This design was run with modified .lib files in place of the original ASAP7 PDK's. Gate delays, capacitances and power were changed (see the excerpt below), so these are not the results of the original ASAP7. The PDK's .lef, .gds and wire RC files are unchanged.

==> config.mk <==
export PLATFORM = asap7
export DESIGN_NAME = wave_capture
export DESIGN_NICKNAME = d
export VERILOG_FILES = /design/src/rtl/wave_capture.sv
export SDC_FILE = /design/constraint.sdc
export NUM_CORES = 1
export LEC_CHECK = 0
export ABC_AREA = 1
export BUFFER_PORTS_ARGS = -buffer_cell BUFx2_ASAP7_75t_R
export CAP_MARGIN = 20
export CORE_UTILIZATION = 47
export CORNER = TC
export CTS_BUF_LIST = BUFx2_ASAP7_75t_R BUFx4_ASAP7_75t_R BUFx8_ASAP7_75t_R
export DETAILED_ROUTE_END_ITERATION = 10
export GPL_ROUTABILITY_DRIVEN = 0
export PLACE_DENSITY = 0.76
export RECOVER_POWER = 100
export SYNTH_ARGS = -nofsm -noshare
export SYNTH_HDL_FRONTEND = slang
export SYNTH_SLANG_ARGS = --single-unit
export TC_NLDM_LIB_FILES = /design/modified/asap7sc7p5t_AO_RVT_TT_nldm_211120.lib /design/modified/asap7sc7p5t_INVBUF_RVT_TT_nldm_220122.lib /design/modified/asap7sc7p5t_OA_RVT_TT_nldm_211120.lib /design/modified/asap7sc7p5t_SIMPLE_RVT_TT_nldm_211120.lib /design/modified/asap7sc7p5t_SEQ_RVT_TT_nldm_220123.lib
==> constraint.sdc <==
# times in ps, capacitances in fF
create_clock -name clk -period 160 [get_ports clk]
set_clock_uncertainty 15 [all_clocks]
set_input_delay 16 -clock clk [delete_from_list [all_inputs] [get_ports clk]]
set_output_delay 16 -clock clk [all_outputs]
set_load 5 [all_outputs]
==> src/rtl/wave_capture.sv <==
// wave_capture
//   Captures one 256-sample window of the audio stream, starting at a positive
//   zero crossing, into the bank of the double-buffered waveform RAM that the
//   display is not reading. Once the window is full and the display reports
//   idle, read_index toggles so the fresh bank becomes the read bank.
//
// Ports
//   clk                system clock, rising edge
//   reset              asynchronous, active-low reset
//   new_sample_ready   one-cycle strobe qualifying new_sample_in
//   new_sample_in      signed audio sample
//   wave_display_idle  display is not reading RAM, bank swap allowed
//   notes_to_display   currently sounding notes (all-zero = silence)
//   write_address      RAM write address {~read_index, index}
//   write_enable       one-cycle RAM write strobe
//   write_sample       offset-binary top byte of the sample
//   read_index         bank read by the display
module wave_capture #(
    parameter int SAMPLE_WIDTH = 16,
    parameter int ADDR_WIDTH   = 9,
    parameter int WRITE_WIDTH  = 8,
    parameter int NOTES_WIDTH  = 48
) (
    input  logic                    clk,
    input  logic                    reset,
    input  logic                    new_sample_ready,
    input  logic [SAMPLE_WIDTH-1:0] new_sample_in,
    input  logic                    wave_display_idle,
    input  logic [NOTES_WIDTH-1:0]  notes_to_display,
    output logic [ADDR_WIDTH-1:0]   write_address,
    output logic                    write_enable,
    output logic [WRITE_WIDTH-1:0]  write_sample,
    output logic                    read_index
);

    typedef enum logic [1:0] {
        S_ARMED,
        S_ACTIVE,
        S_WAIT
    } state_t;

    state_t                  state_q, state_d;
    logic [ADDR_WIDTH-2:0]   count_q, count_d;
    logic [SAMPLE_WIDTH-1:0] prev_sample_q, prev_sample_d;
    logic                    read_index_q, read_index_d;
    logic                    write_enable_q, write_enable_d;
    logic [ADDR_WIDTH-1:0]   write_address_q, write_address_d;
    logic [WRITE_WIDTH-1:0]  write_sample_q, write_sample_d;

    logic pzc;
    logic notes_active;
    logic issue_write;
    logic swap;

    // Negative previous sample followed by a non-negative new one.
    assign pzc          = new_sample_ready & prev_sample_q[SAMPLE_WIDTH-1]
                          & ~new_sample_in[SAMPLE_WIDTH-1];
    assign notes_active = |notes_to_display;

    // State register
    always_ff @(posedge clk or negedge reset) begin
        if (!reset) begin
            state_q         <= S_ARMED;
            count_q         <= '0;
            prev_sample_q   <= '0;
            read_index_q    <= 1'b0;
            write_enable_q  <= 1'b0;
            write_address_q <= '0;
            write_sample_q  <= '0;
        end else begin
            state_q         <= state_d;
            count_q         <= count_d;
            prev_sample_q   <= prev_sample_d;
            read_index_q    <= read_index_d;
            write_enable_q  <= write_enable_d;
            write_address_q <= write_address_d;
            write_sample_q  <= write_sample_d;
        end
    end

    // Next-state logic
    always_comb begin
        state_d = state_q;
        case (state_q)
            S_ARMED:  if (pzc && notes_active) state_d = S_ACTIVE;
            S_ACTIVE: if (new_sample_ready && (count_q == '1)) state_d = S_WAIT;
            S_WAIT:   if (wave_display_idle) state_d = S_ARMED;
            default:  state_d = S_ARMED;
        endcase
    end

    // Datapath / output logic
    always_comb begin
        issue_write = ((state_q == S_ARMED) && pzc && notes_active)
                      || ((state_q == S_ACTIVE) && new_sample_ready);
        swap        = (state_q == S_WAIT) && wave_display_idle;

        prev_sample_d   = new_sample_ready ? new_sample_in : prev_sample_q;
        read_index_d    = swap ? ~read_index_q : read_index_q;
        write_enable_d  = issue_write;
        // count wraps to 0 naturally after index 255
        count_d         = issue_write ? count_q + 1'b1 : count_q;
        write_address_d = write_address_q;
        write_sample_d  = write_sample_q;
        if (issue_write) begin
            write_address_d = {~read_index_q, count_q};
            write_sample_d  = {~new_sample_in[SAMPLE_WIDTH-1],
                               new_sample_in[SAMPLE_WIDTH-2 -: WRITE_WIDTH-1]};
        end
    end

    assign write_address = write_address_q;
    assign write_enable  = write_enable_q;
    assign write_sample  = write_sample_q;
    assign read_index    = read_index_q;

endmodule

==> asap7_excerpts/config.mk <==
# Some lines of asap7/config.mk
# A value set with ?= is a default, which the design's own settings replace.
export DONT_USE_CELLS          = *x1p*_ASAP7* *xp*_ASAP7*
export DONT_USE_CELLS          += SDF* ICG*
export IO_PLACER_H             ?= M4
export IO_PLACER_V             ?= M5
export PLACE_DENSITY ?= 0.60
export MIN_ROUTING_LAYER       ?= M2
export MIN_CLK_ROUTING_LAYER   ?= M4
export MAX_ROUTING_LAYER       ?= M7
==> asap7_excerpts/tech.lef <==
# Some lines of asap7/lef/asap7_tech_1x_201209.lef
LAYER M2
  TYPE ROUTING ;
  DIRECTION HORIZONTAL ;
  WIDTH 0.018 ;
  PITCH 0.045 0.036 ;
END M2
LAYER M3
  TYPE ROUTING ;
  DIRECTION VERTICAL ;
  PITCH 0.036 ;
  WIDTH 0.018 ;
END M3
LAYER M4
  TYPE ROUTING ;
  DIRECTION HORIZONTAL ;
  PITCH 0.048 ;
  WIDTH 0.024 ;
END M4
LAYER M5
  TYPE ROUTING ;
  DIRECTION VERTICAL ;
  PITCH 0.048 ;
  WIDTH 0.024 ;
END M5
LAYER M6
  TYPE ROUTING ;
  DIRECTION HORIZONTAL ;
  PITCH 0.064 ;
  WIDTH 0.032 ;
END M6
LAYER M7
  TYPE ROUTING ;
  DIRECTION VERTICAL ;
  PITCH 0.064 ;
  WIDTH 0.032 ;
  TYPE ROUTING ;
  DIRECTION VERTICAL ;
END M7
# Some lines of asap7/lef/asap7sc7p5t_28_R_1x_220121a.lef
SITE asap7sc7p5t
  CLASS CORE ;
  SIZE 0.054 BY 0.270 ;
END asap7sc7p5t
==> asap7_excerpts/setRC.tcl <==
# Some lines of asap7/setRC.tcl
# kohm/um and fF/um, for estimates until the routed wires are extracted.
set_layer_rc -layer M2 -resistance 4.62311E-02 -capacitance 1.84542E-01
set_layer_rc -layer M3 -resistance 3.63251E-02 -capacitance 1.53955E-01
set_layer_rc -layer M4 -resistance 2.03083E-02 -capacitance 1.89434E-01
set_layer_rc -layer M5 -resistance 1.93005E-02 -capacitance 1.71593E-01
set_layer_rc -layer M6 -resistance 1.18619E-02 -capacitance 1.76146E-01
set_layer_rc -layer M7 -resistance 1.25311E-02 -capacitance 1.47030E-01
set_wire_rc -signal -resistance 3.23151E-02 -capacitance 1.73323E-01
set_wire_rc -clock -resistance 5.13971E-02 -capacitance 1.44549E-01
==> asap7_excerpts/modified/cells.lib <==
/* Modified .lib (not the original ASAP7 values) */
/* An excerpt, not the whole library; the values are the modified ones that the flow read. It holds,
   for a selection of cell families, the type with the most total area after synthesis of the first
   run. It also covers part of the worst setup path after layout of the first run. Some of that
   path's arcs have their delay table, with only the index points near the path's slews and loads.
   Where several tables fit an arc's edges, the slowest sets its delay; tables that set no delay on
   this path are left out. Further tables are examples, with their first few index points only.
   Units and nominal conditions, the same in each file, are given once. Other cells, attributes and
   tables are omitted. */
/* /design/modified/asap7sc7p5t_AO_RVT_TT_nldm_211120.lib (modified) */
library (asap7sc7p5t_AO_RVT_TT_nldm_211120) {
  delay_model : table_lookup;
  capacitive_load_unit (1,ff);
  leakage_power_unit : "1pW";
  time_unit : "1ps";
  voltage_unit : "1V";
  input_threshold_pct_fall : 50;
  input_threshold_pct_rise : 50;
  nom_voltage : 0.7;
  output_threshold_pct_fall : 50;
  output_threshold_pct_rise : 50;
  slew_lower_threshold_pct_fall : 10;
  slew_lower_threshold_pct_rise : 10;
  slew_upper_threshold_pct_fall : 90;
  slew_upper_threshold_pct_rise : 90;
  lu_table_template (delay_template_7x7_x1) {
    variable_1 : input_net_transition;
    variable_2 : total_output_net_capacitance;
  }
  cell (AOI21x1_ASAP7_75t_R) {
    area : 0.11664;
    leakage_power () {
      value : 152.351;
    }
    pin (Y) {
      direction : output;
      function : "(!A1 * !B) + (!A2 * !B)";
      timing () {
        related_pin : "A1";
        timing_sense : negative_unate;
        timing_type : combinational;
        cell_rise (delay_template_7x7_x1) {
          index_1 ("5, 10, 20");
          index_2 ("0.36, 0.72, 1.44");
          values ( \
            "7.64831, 9.07864, 11.827", \
            "8.81575, 10.2325, 12.9973", \
            "10.5576, 12.2632, 15.3356" \
          );
        }
      }
    }
    pin (A1) {
      direction : input;
      capacitance : 0.901141;
      rise_capacitance : 0.890052;
      fall_capacitance : 0.901141;
    }
    pin (A2) {
      direction : input;
      capacitance : 0.780264;
      rise_capacitance : 0.780264;
      fall_capacitance : 0.779597;
    }
    pin (B) {
      direction : input;
      capacitance : 0.91884;
      rise_capacitance : 0.91884;
      fall_capacitance : 0.917244;
    }
  }
}
/* /design/modified/asap7sc7p5t_INVBUF_RVT_TT_nldm_220122.lib (modified) */
library (asap7sc7p5t_INVBUF_RVT_TT_nldm_211120) {
  lu_table_template (delay_template_7x7_x1) {
    variable_1 : input_net_transition;
    variable_2 : total_output_net_capacitance;
  }
  cell (BUFx12f_ASAP7_75t_R) {
    area : 0.26244;
    leakage_power () {
      value : 712.134;
    }
    pin (Y) {
      direction : output;
      function : "A";
      timing () {
        related_pin : "A";
        timing_sense : positive_unate;
        timing_type : combinational;
        cell_rise (delay_template_7x7_x1) {
          index_1 ("5, 10");
          index_2 ("5.76, 11.52, 23.04");
          values ( \
            "11.9971, 14.0424, 17.5948", \
            "13.3992, 15.4421, 18.9983" \
          );
        }
      }
    }
    pin (A) {
      direction : input;
      capacitance : 2.6006;
      rise_capacitance : 2.6006;
      fall_capacitance : 2.59897;
    }
  }
  cell (INVx1_ASAP7_75t_R) {
    area : 0.04374;
    leakage_power () {
      value : 40.4155;
    }
    pin (Y) {
      direction : output;
      function : "!A";
      timing () {
        related_pin : "A";
        timing_sense : negative_unate;
        timing_type : combinational;
        cell_rise (delay_template_7x7_x1) {
          index_1 ("20, 40, 80");
          index_2 ("0.72, 1.44, 2.88");
          values ( \
            "7.65151, 10.0773, 13.9686", \
            "10.3553, 13.6611, 18.6358", \
            "13.9153, 18.5614, 25.5689" \
          );
        }
      }
    }
    pin (A) {
      direction : input;
      capacitance : 0.619928;
      rise_capacitance : 0.619928;
      fall_capacitance : 0.619647;
    }
  }
}
/* /design/modified/asap7sc7p5t_OA_RVT_TT_nldm_211120.lib (modified) */
library (asap7sc7p5t_OA_RVT_TT_nldm_211120) {
  lu_table_template (delay_template_7x7_x1) {
    variable_1 : input_net_transition;
    variable_2 : total_output_net_capacitance;
  }
  power_lut_template (power_template_7x7_x1) {
    variable_1 : input_transition_time;
    variable_2 : total_output_net_capacitance;
  }
  cell (OAI21x1_ASAP7_75t_R) {
    area : 0.11664;
    leakage_power () {
      value : 128.878;
    }
    pin (Y) {
      direction : output;
      function : "(!A1 * !A2) + (!B)";
      timing () {
        related_pin : "B";
        timing_sense : negative_unate;
        timing_type : combinational;
        when : "(!A1 * A2)";
        cell_rise (delay_template_7x7_x1) {
          index_1 ("10, 20");
          index_2 ("0.72, 1.44, 2.88");
          values ( \
            "8.05868, 9.77889, 12.8697", \
            "10.664, 13.0131, 16.8416" \
          );
        }
      }
      internal_power () {
        related_pin : "B";
        when : "(!A1 * A2)";
        rise_power (power_template_7x7_x1) {
          index_1 ("5, 10");
          index_2 ("0.72, 1.44, 2.88");
          values ( \
            "0.272013, 0.274934, 0.279629", \
            "0.26409, 0.269381, 0.271304" \
          );
        }
      }
    }
    pin (A1) {
      direction : input;
      capacitance : 1.13465;
      rise_capacitance : 1.13465;
      fall_capacitance : 1.11899;
    }
    pin (A2) {
      direction : input;
      capacitance : 0.971547;
      rise_capacitance : 0.971547;
      fall_capacitance : 0.97147;
    }
    pin (B) {
      direction : input;
      capacitance : 1.2757;
      rise_capacitance : 1.27352;
      fall_capacitance : 1.2757;
    }
  }
}
/* /design/modified/asap7sc7p5t_SIMPLE_RVT_TT_nldm_211120.lib (modified) */
library (asap7sc7p5t_SIMPLE_RVT_TT_nldm_211120) {
  lu_table_template (delay_template_7x7_x1) {
    variable_1 : input_net_transition;
    variable_2 : total_output_net_capacitance;
  }
  power_lut_template (power_template_7x7_x1) {
    variable_1 : input_transition_time;
    variable_2 : total_output_net_capacitance;
  }
  cell (AND2x4_ASAP7_75t_R) {
    area : 0.1458;
    leakage_power () {
      value : 239.658;
    }
    pin (Y) {
      direction : output;
      function : "(A * B)";
      timing () {
        related_pin : "A";
        timing_sense : positive_unate;
        timing_type : combinational;
        cell_rise (delay_template_7x7_x1) {
          index_1 ("20, 40");
          index_2 ("2.88, 5.76");
          values ( \
            "15.3269, 17.7654", \
            "17.8656, 20.3808" \
          );
        }
      }
      internal_power () {
        related_pin : "B";
        rise_power (power_template_7x7_x1) {
          index_1 ("5, 10, 20");
          index_2 ("2.88, 5.76");
          values ( \
            "0.34726, 0.36399", \
            "0.339585, 0.355281", \
            "0.328926, 0.340682" \
          );
        }
      }
    }
    pin (A) {
      direction : input;
      capacitance : 0.920538;
      rise_capacitance : 0.920538;
      fall_capacitance : 0.900126;
    }
    pin (B) {
      direction : input;
      capacitance : 0.887775;
      rise_capacitance : 0.886905;
      fall_capacitance : 0.887775;
    }
  }
  cell (AND3x1_ASAP7_75t_R) {
    area : 0.08748;
    pin (Y) {
      direction : output;
      function : "(A * B * C)";
      timing () {
        related_pin : "A";
        timing_sense : positive_unate;
        timing_type : combinational;
        cell_rise (delay_template_7x7_x1) {
          index_1 ("5, 10, 20");
          index_2 ("0.72, 1.44, 2.88");
          values ( \
            "14.8942, 17.4662, 21.8649", \
            "15.7753, 18.3795, 22.7276", \
            "17.7243, 20.2536, 24.6446" \
          );
        }
      }
    }
    pin (A) {
      direction : input;
      capacitance : 0.53078;
      rise_capacitance : 0.530192;
      fall_capacitance : 0.53078;
    }
    pin (B) {
      direction : input;
      capacitance : 0.497714;
      rise_capacitance : 0.497714;
      fall_capacitance : 0.486991;
    }
    pin (C) {
      direction : input;
      capacitance : 0.497061;
      rise_capacitance : 0.497061;
      fall_capacitance : 0.485349;
    }
  }
  cell (NOR2x1_ASAP7_75t_R) {
    area : 0.08748;
    leakage_power () {
      value : 50.8789;
    }
    pin (Y) {
      direction : output;
      function : "(!A * !B)";
      timing () {
        related_pin : "A";
        timing_sense : negative_unate;
        timing_type : combinational;
        cell_rise (delay_template_7x7_x1) {
          index_1 ("5, 10, 20");
          index_2 ("0.72, 1.44, 2.88");
          values ( \
            "9.21118, 11.9957, 17.4812", \
            "10.7035, 13.51, 19.024", \
            "13.0728, 16.1957, 21.7393" \
          );
        }
      }
    }
    pin (A) {
      direction : input;
      capacitance : 1.19162;
      rise_capacitance : 1.14685;
      fall_capacitance : 1.19162;
    }
    pin (B) {
      direction : input;
      capacitance : 1.21044;
      rise_capacitance : 1.21044;
      fall_capacitance : 1.2075;
    }
  }
  cell (OR3x1_ASAP7_75t_R) {
    area : 0.08748;
    leakage_power () {
      value : 67.1748;
    }
    pin (Y) {
      direction : output;
      function : "(A) + (B) + (C)";
      timing () {
        related_pin : "A";
        timing_sense : positive_unate;
        timing_type : combinational;
        cell_rise (delay_template_7x7_x1) {
          index_1 ("5, 10");
          index_2 ("0.72, 1.44");
          values ( \
            "9.57938, 11.7828", \
            "10.7859, 12.9851" \
          );
        }
      }
    }
    pin (A) {
      direction : input;
      capacitance : 0.508698;
      rise_capacitance : 0.508698;
      fall_capacitance : 0.506894;
    }
    pin (B) {
      direction : input;
      capacitance : 0.475633;
      rise_capacitance : 0.465899;
      fall_capacitance : 0.475633;
    }
    pin (C) {
      direction : input;
      capacitance : 0.475879;
      rise_capacitance : 0.465237;
      fall_capacitance : 0.475879;
    }
  }
  cell (TIEHIx1_ASAP7_75t_R) {
    area : 0.04374;
    leakage_power () {
      value : 0.850528;
    }
    pin (H) {
      direction : output;
      function : "1";
    }
  }
  cell (XOR2x2_ASAP7_75t_R) {
    area : 0.16038;
    leakage_power () {
      value : 291.94;
    }
    pin (Y) {
      direction : output;
      function : "(A * !B) + (!A * B)";
      timing () {
        related_pin : "A";
        timing_sense : negative_unate;
        timing_type : combinational;
        when : "B";
        cell_fall (delay_template_7x7_x1) {
          index_1 ("5, 10, 20");
          index_2 ("1.44, 2.88, 5.76");
          values ( \
            "22.232, 24.78, 29.1692", \
            "23.5651, 26.1194, 30.4939", \
            "25.9225, 28.4663, 32.8561" \
          );
        }
      }
    }
    pin (A) {
      direction : input;
      capacitance : 0.727461;
      rise_capacitance : 0.662926;
      fall_capacitance : 0.727461;
    }
    pin (B) {
      direction : input;
      capacitance : 0.767904;
      rise_capacitance : 0.767904;
      fall_capacitance : 0.761826;
    }
  }
}
/* /design/modified/asap7sc7p5t_SEQ_RVT_TT_nldm_220123.lib (modified) */
library (asap7sc7p5t_SEQ_RVT_TT_nldm_220123) {
  lu_table_template (delay_template_7x7) {
    variable_1 : input_net_transition;
    variable_2 : total_output_net_capacitance;
  }
  power_lut_template (passive_power_template_7x1) {
    variable_1 : input_transition_time;
  }
  cell (DFFASRHQNx1_ASAP7_75t_R) {
    area : 0.37908;
    leakage_power () {
      value : 233.73;
    }
    pin (QN) {
      direction : output;
      function : "IQN";
      timing () {
        related_pin : "CLK";
        timing_sense : non_unate;
        timing_type : rising_edge;
        cell_fall (delay_template_7x7) {
          index_1 ("20, 40, 80");
          index_2 ("2.88, 5.76");
          values ( \
            "52.0605, 61.7311", \
            "56.1412, 65.8148", \
            "62.0602, 71.7364" \
          );
        }
      }
    }
    pin (CLK) {
      direction : input;
      capacitance : 0.481415;
      rise_capacitance : 0.481415;
      fall_capacitance : 0.47954;
      internal_power () {
        when : "(!D * !RESETN * !SETN * !QN)";
        rise_power (passive_power_template_7x1) {
          index_1 ("5, 10");
          values ( \
            "0.152198, 0.150542" \
          );
        }
      }
    }
    pin (D) {
      direction : input;
      capacitance : 0.584146;
      rise_capacitance : 0.584146;
      fall_capacitance : 0.581105;
    }
    pin (RESETN) {
      direction : input;
      capacitance : 0.769382;
      rise_capacitance : 0.769382;
      fall_capacitance : 0.766817;
    }
    pin (SETN) {
      direction : input;
      capacitance : 1.12263;
      rise_capacitance : 1.12033;
      fall_capacitance : 1.12263;
    }
    ff (IQN,IQNN) {
      clear : "!SETN";
      clocked_on : "CLK";
      next_state : "!D";
      preset : "!RESETN";
    }
  }
}
# results with the modified .lib
## After elaboration in Yosys (flattened, before gate mapping)

Index checks and enable logic that the tools add are counted.

- Input bits: 68
- Output and inout port bits: 19
- Flip-flop bits (word level): 45
- Word-level logic and storage cells: 32

- Mux-type cells: 4
- Equality and inequality tests: 6
- Reductions and logical operators: 10
- Add/subtract/negate cells: 1
- Bitwise logic cells: 4

Operators by type and width:

| operator | number |
|---|---|
| 48-bit OR reduction | 1 |
| 8-bit by 1-bit adder with 8-bit output (second input constant) | 1 |
| 8-bit == test (second input constant) | 1 |
| 1-bit logical AND | 6 |
| 2-bit 2-to-1 mux | 3 |
| 2-bit != test (second input constant) | 3 |
| 2-bit one-hot mux with 3 select lines | 1 |
| 3-bit AND reduction | 1 |
| 1-bit bitwise AND | 2 |
| 2-bit by 1-bit == test with 1-bit output (second input constant) | 1 |
| 2-bit == test (second input constant) | 1 |
| 2-bit logical NOT | 1 |
| 1-bit inverter | 2 |
| 1-bit logical OR | 1 |

## Depth between registers and ports, before layout

Gate-level depths: netlist of the first run.

- Depth after elaboration: 5
- Mapped depth: 10
- Gate-level depth less buffers: 8

## Least setup slack after synthesis of the first run

OpenSTA, ideal clock, no wires.

- Kind: reg2reg
- From: register count_q[0]
- To: register count_q[7]
- Stages on the path, launching flop included: 8
- Arrival: 157.6 ps
- Setup slack: -25.6 ps
- Clock period less this slack: 185.6 ps
- Cells stage by stage: DFFASRHQNx1 INVx1 AND3x1 AND3x1 AND3x1 XOR2x2 OAI21x1 AND2x4

- Longest elaborated chain between the ends: 1

Ends and longest elaborated chain:

| element | RTL line | RTL |
|---|---|---|
| from (decl) | 43 | `logic [ADDR_WIDTH-2:0] count_q, count_d;` |
| from (signal assigned) | 72 | `count_q <= count_d;` |
| 8-bit by 1-bit adder with 8-bit output | 102 | `count_d = issue_write ? count_q + 1'b1 : count_q;` |

Every way passes these cells.
A chain may end at the register's enable or synchronous reset.

## Worst setup path after layout of the first run

- From: register count_q[1]
- To: register count_q[7]

The elaborated chain is that of the path after synthesis.

## Use of the excerpt's cells after synthesis of the first run

Cells by type:

| cell | number | area (µm²) |
|---|---|---|
| DFFASRHQNx1 | 30 | 11.372 |
| AND2x4 | 24 | 3.499 |
| OAI21x1 | 24 | 2.799 |
| NOR2x1 | 26 | 2.274 |
| OR3x1 | 25 | 2.187 |
| INVx1 | 41 | 1.793 |
| XOR2x2 | 8 | 1.283 |
| AND3x1 | 9 | 0.787 |
| BUFx12f | 2 | 0.525 |
| AOI21x1 | 4 | 0.467 |
| TIEHIx1 | 1 | 0.044 |
| other types (9) | 32 | 2.916 |
| total | 226 | 29.947 |

## Worst setup path after layout of the first run, arc by arc

Extracted parasitics: loads include the wires, and delays are computed at the effective capacitance, not at the whole load.

- Kind: reg2reg
- Launch clock arrival: 40.8 ps

Arcs:

| cell | arc | transitions | input wire delay (ps) | input slew (ps) | load (fF) | cell delay (ps) |
|---|---|---|---|---|---|---|
| DFFASRHQNx1 | CLK->QN | rise->fall | 0.0 | 26.6 | 3.73 | 56.0 |
| INVx1 | A->Y | fall->rise | 0.6 | 32.8 | 1.26 | 11.6 |
| AND3x1 | A->Y | rise->rise | 0.1 | 13.1 | 1.49 | 19.1 |
| AND3x1 | A->Y | rise->rise | 0.1 | 13.2 | 1.45 | 19.0 |
| AND3x1 | A->Y | rise->rise | 0.1 | 13.0 | 0.91 | 17.0 |
| XOR2x2 | A->Y | rise->fall | 0.1 | 9.7 | 1.52 | 23.6 |
| OAI21x1 | B->Y | fall->rise | 0.2 | 10.5 | 1.00 | 8.9 |
| AND2x4 | A->Y | rise->rise | 0.1 | 22.2 | 0.76 | 13.8 |

- Arrival: 210.9 ps
- Required time: 173.4 ps
- Setup slack: -37.5 ps

# results with the modified .lib
==> results of run 1 <==
## layout by cell type (no fill, tap or decap), types with 5 or more instances in the layout
cell | synthesis | routed
DFFASRHQNx1 | 30 | 30
OR3x1 | 25 | 25
INVx1 | 41 | 39
XOR2x2 | 8 | 8
BUFx2 | 5 | 105
BUFx6f | 1 | 5
AND2x2 | 17 | 17
BUFx3 | 0 | 20
OAI21x1 | 24 | 24
AND3x1 | 9 | 8
AND2x4 | 24 | 24
NOR2x1 | 26 | 26
TIEHIx1 | 1 | 30
## stage by stage
| stage | std cells | instance area [µm²] | hold slack, ps | setup TNS [ps] | worst slack (ps) |
|---|---|---|---|---|---|
| finish | 439 | 43.1 | 2.27 | -704 | -37.5 |
| global route | 439 | 43.1 | 1.27 | -823 | -42.5 |
| floorplan | 255 | 31.4 | -14.2 | -447 | -25.6 |
| detailed placement | 402 | 39.5 | 24.8 | -788 | -35.2 |
| global placement | 402 | 39.5 | 23.6 | -701 | -30.4 |
| CTS | 436 | 42.5 | 1.62 | -830 | -36.5 |
## cell usage after synthesis
| master | instances |
|---|---|
| NOR2x1 | 26 |
| AND4x1 | 2 |
| XNOR2x2 | 1 |
| BUFx6f | 1 |
| OAI21x1 | 24 |
| AND2x4 | 24 |
| XOR2x2 | 8 |
| DFFASRHQNx1 | 30 |
| BUFx2 | 5 |
| TIEHIx1 | 1 |
| AND5x1 | 1 |
| INVx2 | 1 |
| AOI21x1 | 4 |
| AND2x2 | 17 |
| AND3x1 | 9 |
| BUFx12f | 2 |
| INVx1 | 41 |
| OR3x1 | 25 |
| BUFx4 | 2 |
| AO21x1 | 2 |
## routing by layer
metal	global-route usage (%)	routed length [µm]	part of all wire (%)
M7	0	0	0
M6	0	0	0
M5	2.40	16	2.8
M4	5.63	92	16
M3	15.1	266	47
M2	14.0	193	34
## sequential cells by signal, summed over array words and instances, names as in the netlist
register / count
write_address: 9
write_enable: 1
read_index: 1
prev_sample_q: 1
write_sample: 8
state_q: 2
count_q: 8
## power breakdown
group	total, W	leakage [nW]	internal (W)	switching (W)
logic	0.000793	25.4	0.000387	0.000407
registers	0.000256	4.56	0.000210	0.0000465
clock network	0.000118	0.626	0.0000353	0.0000829
## worst paths after layout
check	startpoint	endpoint	slack, ps	depth (start not counted)
max	count_q[1]$_DFFE_PN0P_	count_q[7]$_DFFE_PN0P_	-38	7
min	new_sample_in[15]	write_sample[7]$_DFFE_PN0P_	2	5
max reg2reg	count_q[1]$_DFFE_PN0P_	count_q[7]$_DFFE_PN0P_	-38	7
min reg2reg	count_q[7]$_DFFE_PN0P_	write_address[7]$_DFFE_PN0P_	42	2
max in group asynchronous	reset	write_sample[1]$_DFFE_PN0P_	101	3
min in group asynchronous	reset	write_address[4]$_DFFE_PN0P_	4	3
## repair_timing
action                     4_1_cts  5_1_grt
hold buffers                    20        0
pin swaps                        3        8
gates resized for setup         10       10
gates cloned                     2        2
setup endpoints to repair       27       27
hold endpoints to repair        41        0
setup buffers                    4        2
## final cells by class
type,instances,area (µm²)
Sequential cell,30,11.4
Multi-Input combinational cell,143,15.7
Inverter,42,1.88
Timing Repair Buffer,128,10.4
Clock buffer,6,0.539
Tap cell,58,1.69
Tie cell,30,1.31
Clock inverter,2,0.146
Fill cell,356,19.1
## logic make-up after synthesis
logic type / share of synthesized area, %
simple gates: 35.2
buf+inv: 10.3
compound gates: 11.5
flops: 38.0
xor+xnor: 4.82
other cells: 0.146
## worst max-delay path: stages (launching register included)
cell and delay [ps]:
DFFASRHQNx1 56, INVx1 12, AND3x1 19, AND3x1 19, AND3x1 17, XOR2x2 24
OAI21x1 9, AND2x4 14
==> run metrics, run 1 <==
port bufs just under 80; drt via density approximately 5.3; Initial Util roughly half; first-pass GRT wire length around 980 µm; Die Y-Extent between 9 and 10 µm; Final min period around 200 ps; die width between 9 and 10 µm; DRC violations left 0; row cnt 29; Clock Path Buffers 2; total gr overflow 0; Hold Crit Class primary input to flop; failing checks negative setup slack; Clock Sinks 30; Avg WL per Cell ~1.3 µm; Mapped Cells 226; Via Count 2314; P_leak ~31 nW; die area about 100 µm²; Clock Latency Late Sink approximately 40 ps; Synth Cell Area around 30 µm²; Final Hold Fails 0; fin. max-slew vios 0; VDD IR max 0.00602 V; sequential share of the synthesized area a little under two fifths; Util after Layout a little under 70%; Layout Nets 448; post-synth top area cell DFFASRHQNx1; GRT Overall Usage 7.56%; Pwr Density 27100 mW/mm²; RSZ-0062 raised after global routing true; H-tree depth 2; clk root buf BUFx2; synth top area cells DFFASRHQNx1 38%, AND2x4 12%, OAI21x1 9.3%; Mean Syn Cell Area 0.133 µm²; final worst slack -37.5 ps; flops & latches, synth 30; Clk pin slew, worst setup/hold paths ~27 ps; critical path class flop to flop; First-pass DRT Iterations 4; Max Cap Viol 0; Worst Path Arrival ~210 ps; vias in the first global route roughly 2400; Distinct cells, synth 20; CTS buffer count 5; synth warn 1; total power between 0.001 and 0.0015 W; Fmax 5060 MHz; ratio of cells with drive above 1 in the final layout roughly half; headroom to the max-slew limit 65.7%; Req. time, crit path around 170 ps; worst slew pin tran 110 ps; I/O pins 87; dpl hpwl about 430 µm; Core Box Area between 60 and 70 µm²; Area growth, synth to finish 43.9%; crit path max fanout 4; final setup vio count 27; largest net degree at the start of global routing 31; Critical Path Start Type flop; CP Capture Type flop; CTS tree done; status finished, violations left; Inserted Diodes 0; Detail Route Antenna Nets 0; Post-Route WL roughly 570 µm; fin crit share 123%; DR iter-0 viols 21; share of Yosys cell area claimed by the top area cell type around 38%
Note: power is estimated with default switching activity, not from simulation.
==> inputs of run 2 (changes only) <==
--- a/config.mk
+++ b/config.mk
@@ -15,3 +15,3 @@
 export GPL_ROUTABILITY_DRIVEN = 0
-export PLACE_DENSITY = 0.76
+export PLACE_DENSITY = 0.91
 export RECOVER_POWER = 100
--- a/constraint.sdc
+++ b/constraint.sdc
@@ -5,2 +5,2 @@
 set_output_delay 16 -clock clk [all_outputs]
-set_load 5 [all_outputs]
+set_load 10 [all_outputs]
# results with the modified .lib
==> run metrics, run 2 (synthesis results as in run 1) <==
row cnt 29 (unchanged); Logic pwr share 72.1% (+4.2 points); M3 Usage GRT 17.5% (+2.3 points); Die Y-Extent 9.98 µm (unchanged); switching share of power 51.0% (+5.1 points); CP Capture Type flop; P_leak 31.6 nW (+3.5%); Clock Sinks 30 (unchanged); multi-input logic area 15.7 µm² (unchanged); Final min period 190 ps (-7.42 ps); fin. max-slew vios 0 (unchanged); most frequent cells in the layout 105 x BUFx2, 38 x INVx1, 30 x DFFASRHQNx1, 30 x TIEHIx1, 26 x NOR2x1; FF/Latch Area 11.4 µm² (unchanged); H-tree depth 2 (unchanged); routing usage on M2 13.3% (-0.65 points); worst slew pin tran 106 ps (-3.39 ps); M2 Wirelength 183 µm (-5.2%); M4 usage 6.08% (+0.45 points); final setup TNS -660 ps (+44.4 ps); Inserted Diodes 0 (unchanged); status finished, violations left; die area 99.6 µm² (unchanged); DR iter-0 viols 37 (+76%); Post-Route WL 613 µm (+7.7%); Via Count 2352 (+1.6%); Detail Route Antenna Nets 0 (unchanged); total power 0.00131 W (+12%); Core Box Area 62.2 µm² (unchanged); I/O pins 87 (unchanged); crit path max fanout 2 (-2); clock power share 8.7% (-1.4 points); largest net degree at the start of global routing 31 (unchanged); Clock Path Buffers 2 (unchanged); Req. time, crit path 173 ps (about the same); drt via density 5.33 (+1.2%); total gr overflow 0 (unchanged); Fmax 5260 MHz (+3.9%); CTS buffer count 5 (unchanged); port bufs 78 (unchanged); Area growth, synth to finish 45.6%; Seq pwr share 19.3% (-2.6 points); dpl hpwl 473 µm (+8.9%); Post-Place Cell Area 39.6 µm² (+0.30%); Avg WL per Cell 1.39 µm (+7.2%); Layout Nets 450 (+0.45%); clk root buf BUFx2; DRC violations left 0 (unchanged); ratio of cells with drive above 1 in the final layout 50.7% (+0.52 points); most common cell after layout, fill and taps aside BUFx2; VDD IR max 0.00667 V (+11%); Util after Layout 70.1% (+0.82 points); Critical Path Start Type flop; max reg flops 9 (unchanged); worst hold slack 1.90 ps (-0.370 ps); design area 43.6 µm² (+1.2%); final worst slack -30.1 ps (+7.42 ps); Int Pwr 0.000644 W (+1.9%); Initial Util 48.2% (unchanged); RSZ-0062 raised after global routing true; GRT Overall Usage 8.04% (+0.48 points); Worst Path Arrival 203 ps (-8 ps); WL M3 311 µm (+17%); failing checks negative setup slack; fin crit share 119% (-4.6 points); vias in the first global route 2404 (+1.5%); CTS tree done; M4 wire length 99 µm (+7.6%); Final Hold Fails 0 (unchanged); Clk pin slew, worst setup/hold paths 24 ps (-3 ps); Clock Latency Late Sink 40 ps (about the same); Hold Crit Class primary input to flop; FILL cells 306 (-14%); first-pass GRT wire length 1.02 mm (+4.5%); final setup vio count 27 (unchanged); headroom to the max-slew limit 66.8% (+1.1 points); gr busiest metal M3; First-pass DRT Iterations 3 (-1); Max Cap Viol 0 (unchanged); die width 9.98 µm (unchanged); Pwr Density 30100 mW/mm² (+11%); critical path class flop to flop; switching power 0.000669 W (+25%)
==> run 2: worst max-delay path: stages (launching register included) <==
cell         delay (ps)
DFFASRHQNx1          46
BUFx3                18
NOR2x1               11
AND3x1               20
AND3x1               20
XOR2x2               24
OAI21x1               7
AND2x2               14
==> run 2: routing by layer <==
layer	share of wire (%)	vias to the layer above
M1	-	977
M3	51	140
M6	0	0
M2	30	1216
M5	2.9	0
M7	0	-
M4	16	19
==> run 2: path summary, 6_finish.rpt <==
path	slack [ps]	end	cells past startpoint	from
max	-30	count_q[6]$_DFFE_PN0P_	7	count_q[1]$_DFFE_PN0P_
min	2	write_sample[7]$_DFFE_PN0P_	5	new_sample_in[15]
max reg2reg	-30	count_q[6]$_DFFE_PN0P_	7	count_q[1]$_DFFE_PN0P_
min reg2reg	42	write_address[8]$_DFFE_PN0P_	3	read_index$_DFFE_PN0P_
max in group asynchronous	100	count_q[7]$_DFFE_PN0P_	3	reset
min in group asynchronous	5	count_q[1]$_DFFE_PN0P_	3	reset
==> run 2: cell type report <==
| cell class | instances | share of cell area, % |
|---|---|---|
| Timing Repair Buffer | 130 | 25.1 |
| Sequential cell | 30 | 26.1 |
| Clock inverter | 1 | 0.134 |
| Tap cell | 58 | 3.88 |
| Clock buffer | 7 | 1.40 |
| Multi-Input combinational cell | 143 | 36.1 |
| Inverter | 42 | 4.35 |
| Tie cell | 30 | 3.01 |
==> run 2: power groups by stage <==
stage	registers, W	clock network [W]	logic [W]
floorplan	0.000268	0	0.000731
finish	0.000253	0.000114	0.000946
detailed placement	0.000261	0	0.000904
global placement	0.000258	0	0.000890
CTS	0.000253	0.000114	0.000938
global route	0.000259	0.000121	0.000980
==> run 2: what timing repair did <==
item                                    4_1_cts  5_1_grt
resized for setup                            15        5
pin swaps                                     8        0
setup buffers                                 6        2
endpoints found under the setup margin       27       28
hold endpoints to repair                     41        0
hold buffers                                 20        0
gates cloned                                  3        0
==> run 2: metrics by stage <==
step / setup WS (ps) / std cells
after CTS: -29.9 / 439
after global placement: -29.9 / 402
final: -30.1 / 441
after floorplan: -25.6 / 255
after global routing: -33.4 / 441
after detailed placement: -32.7 / 402
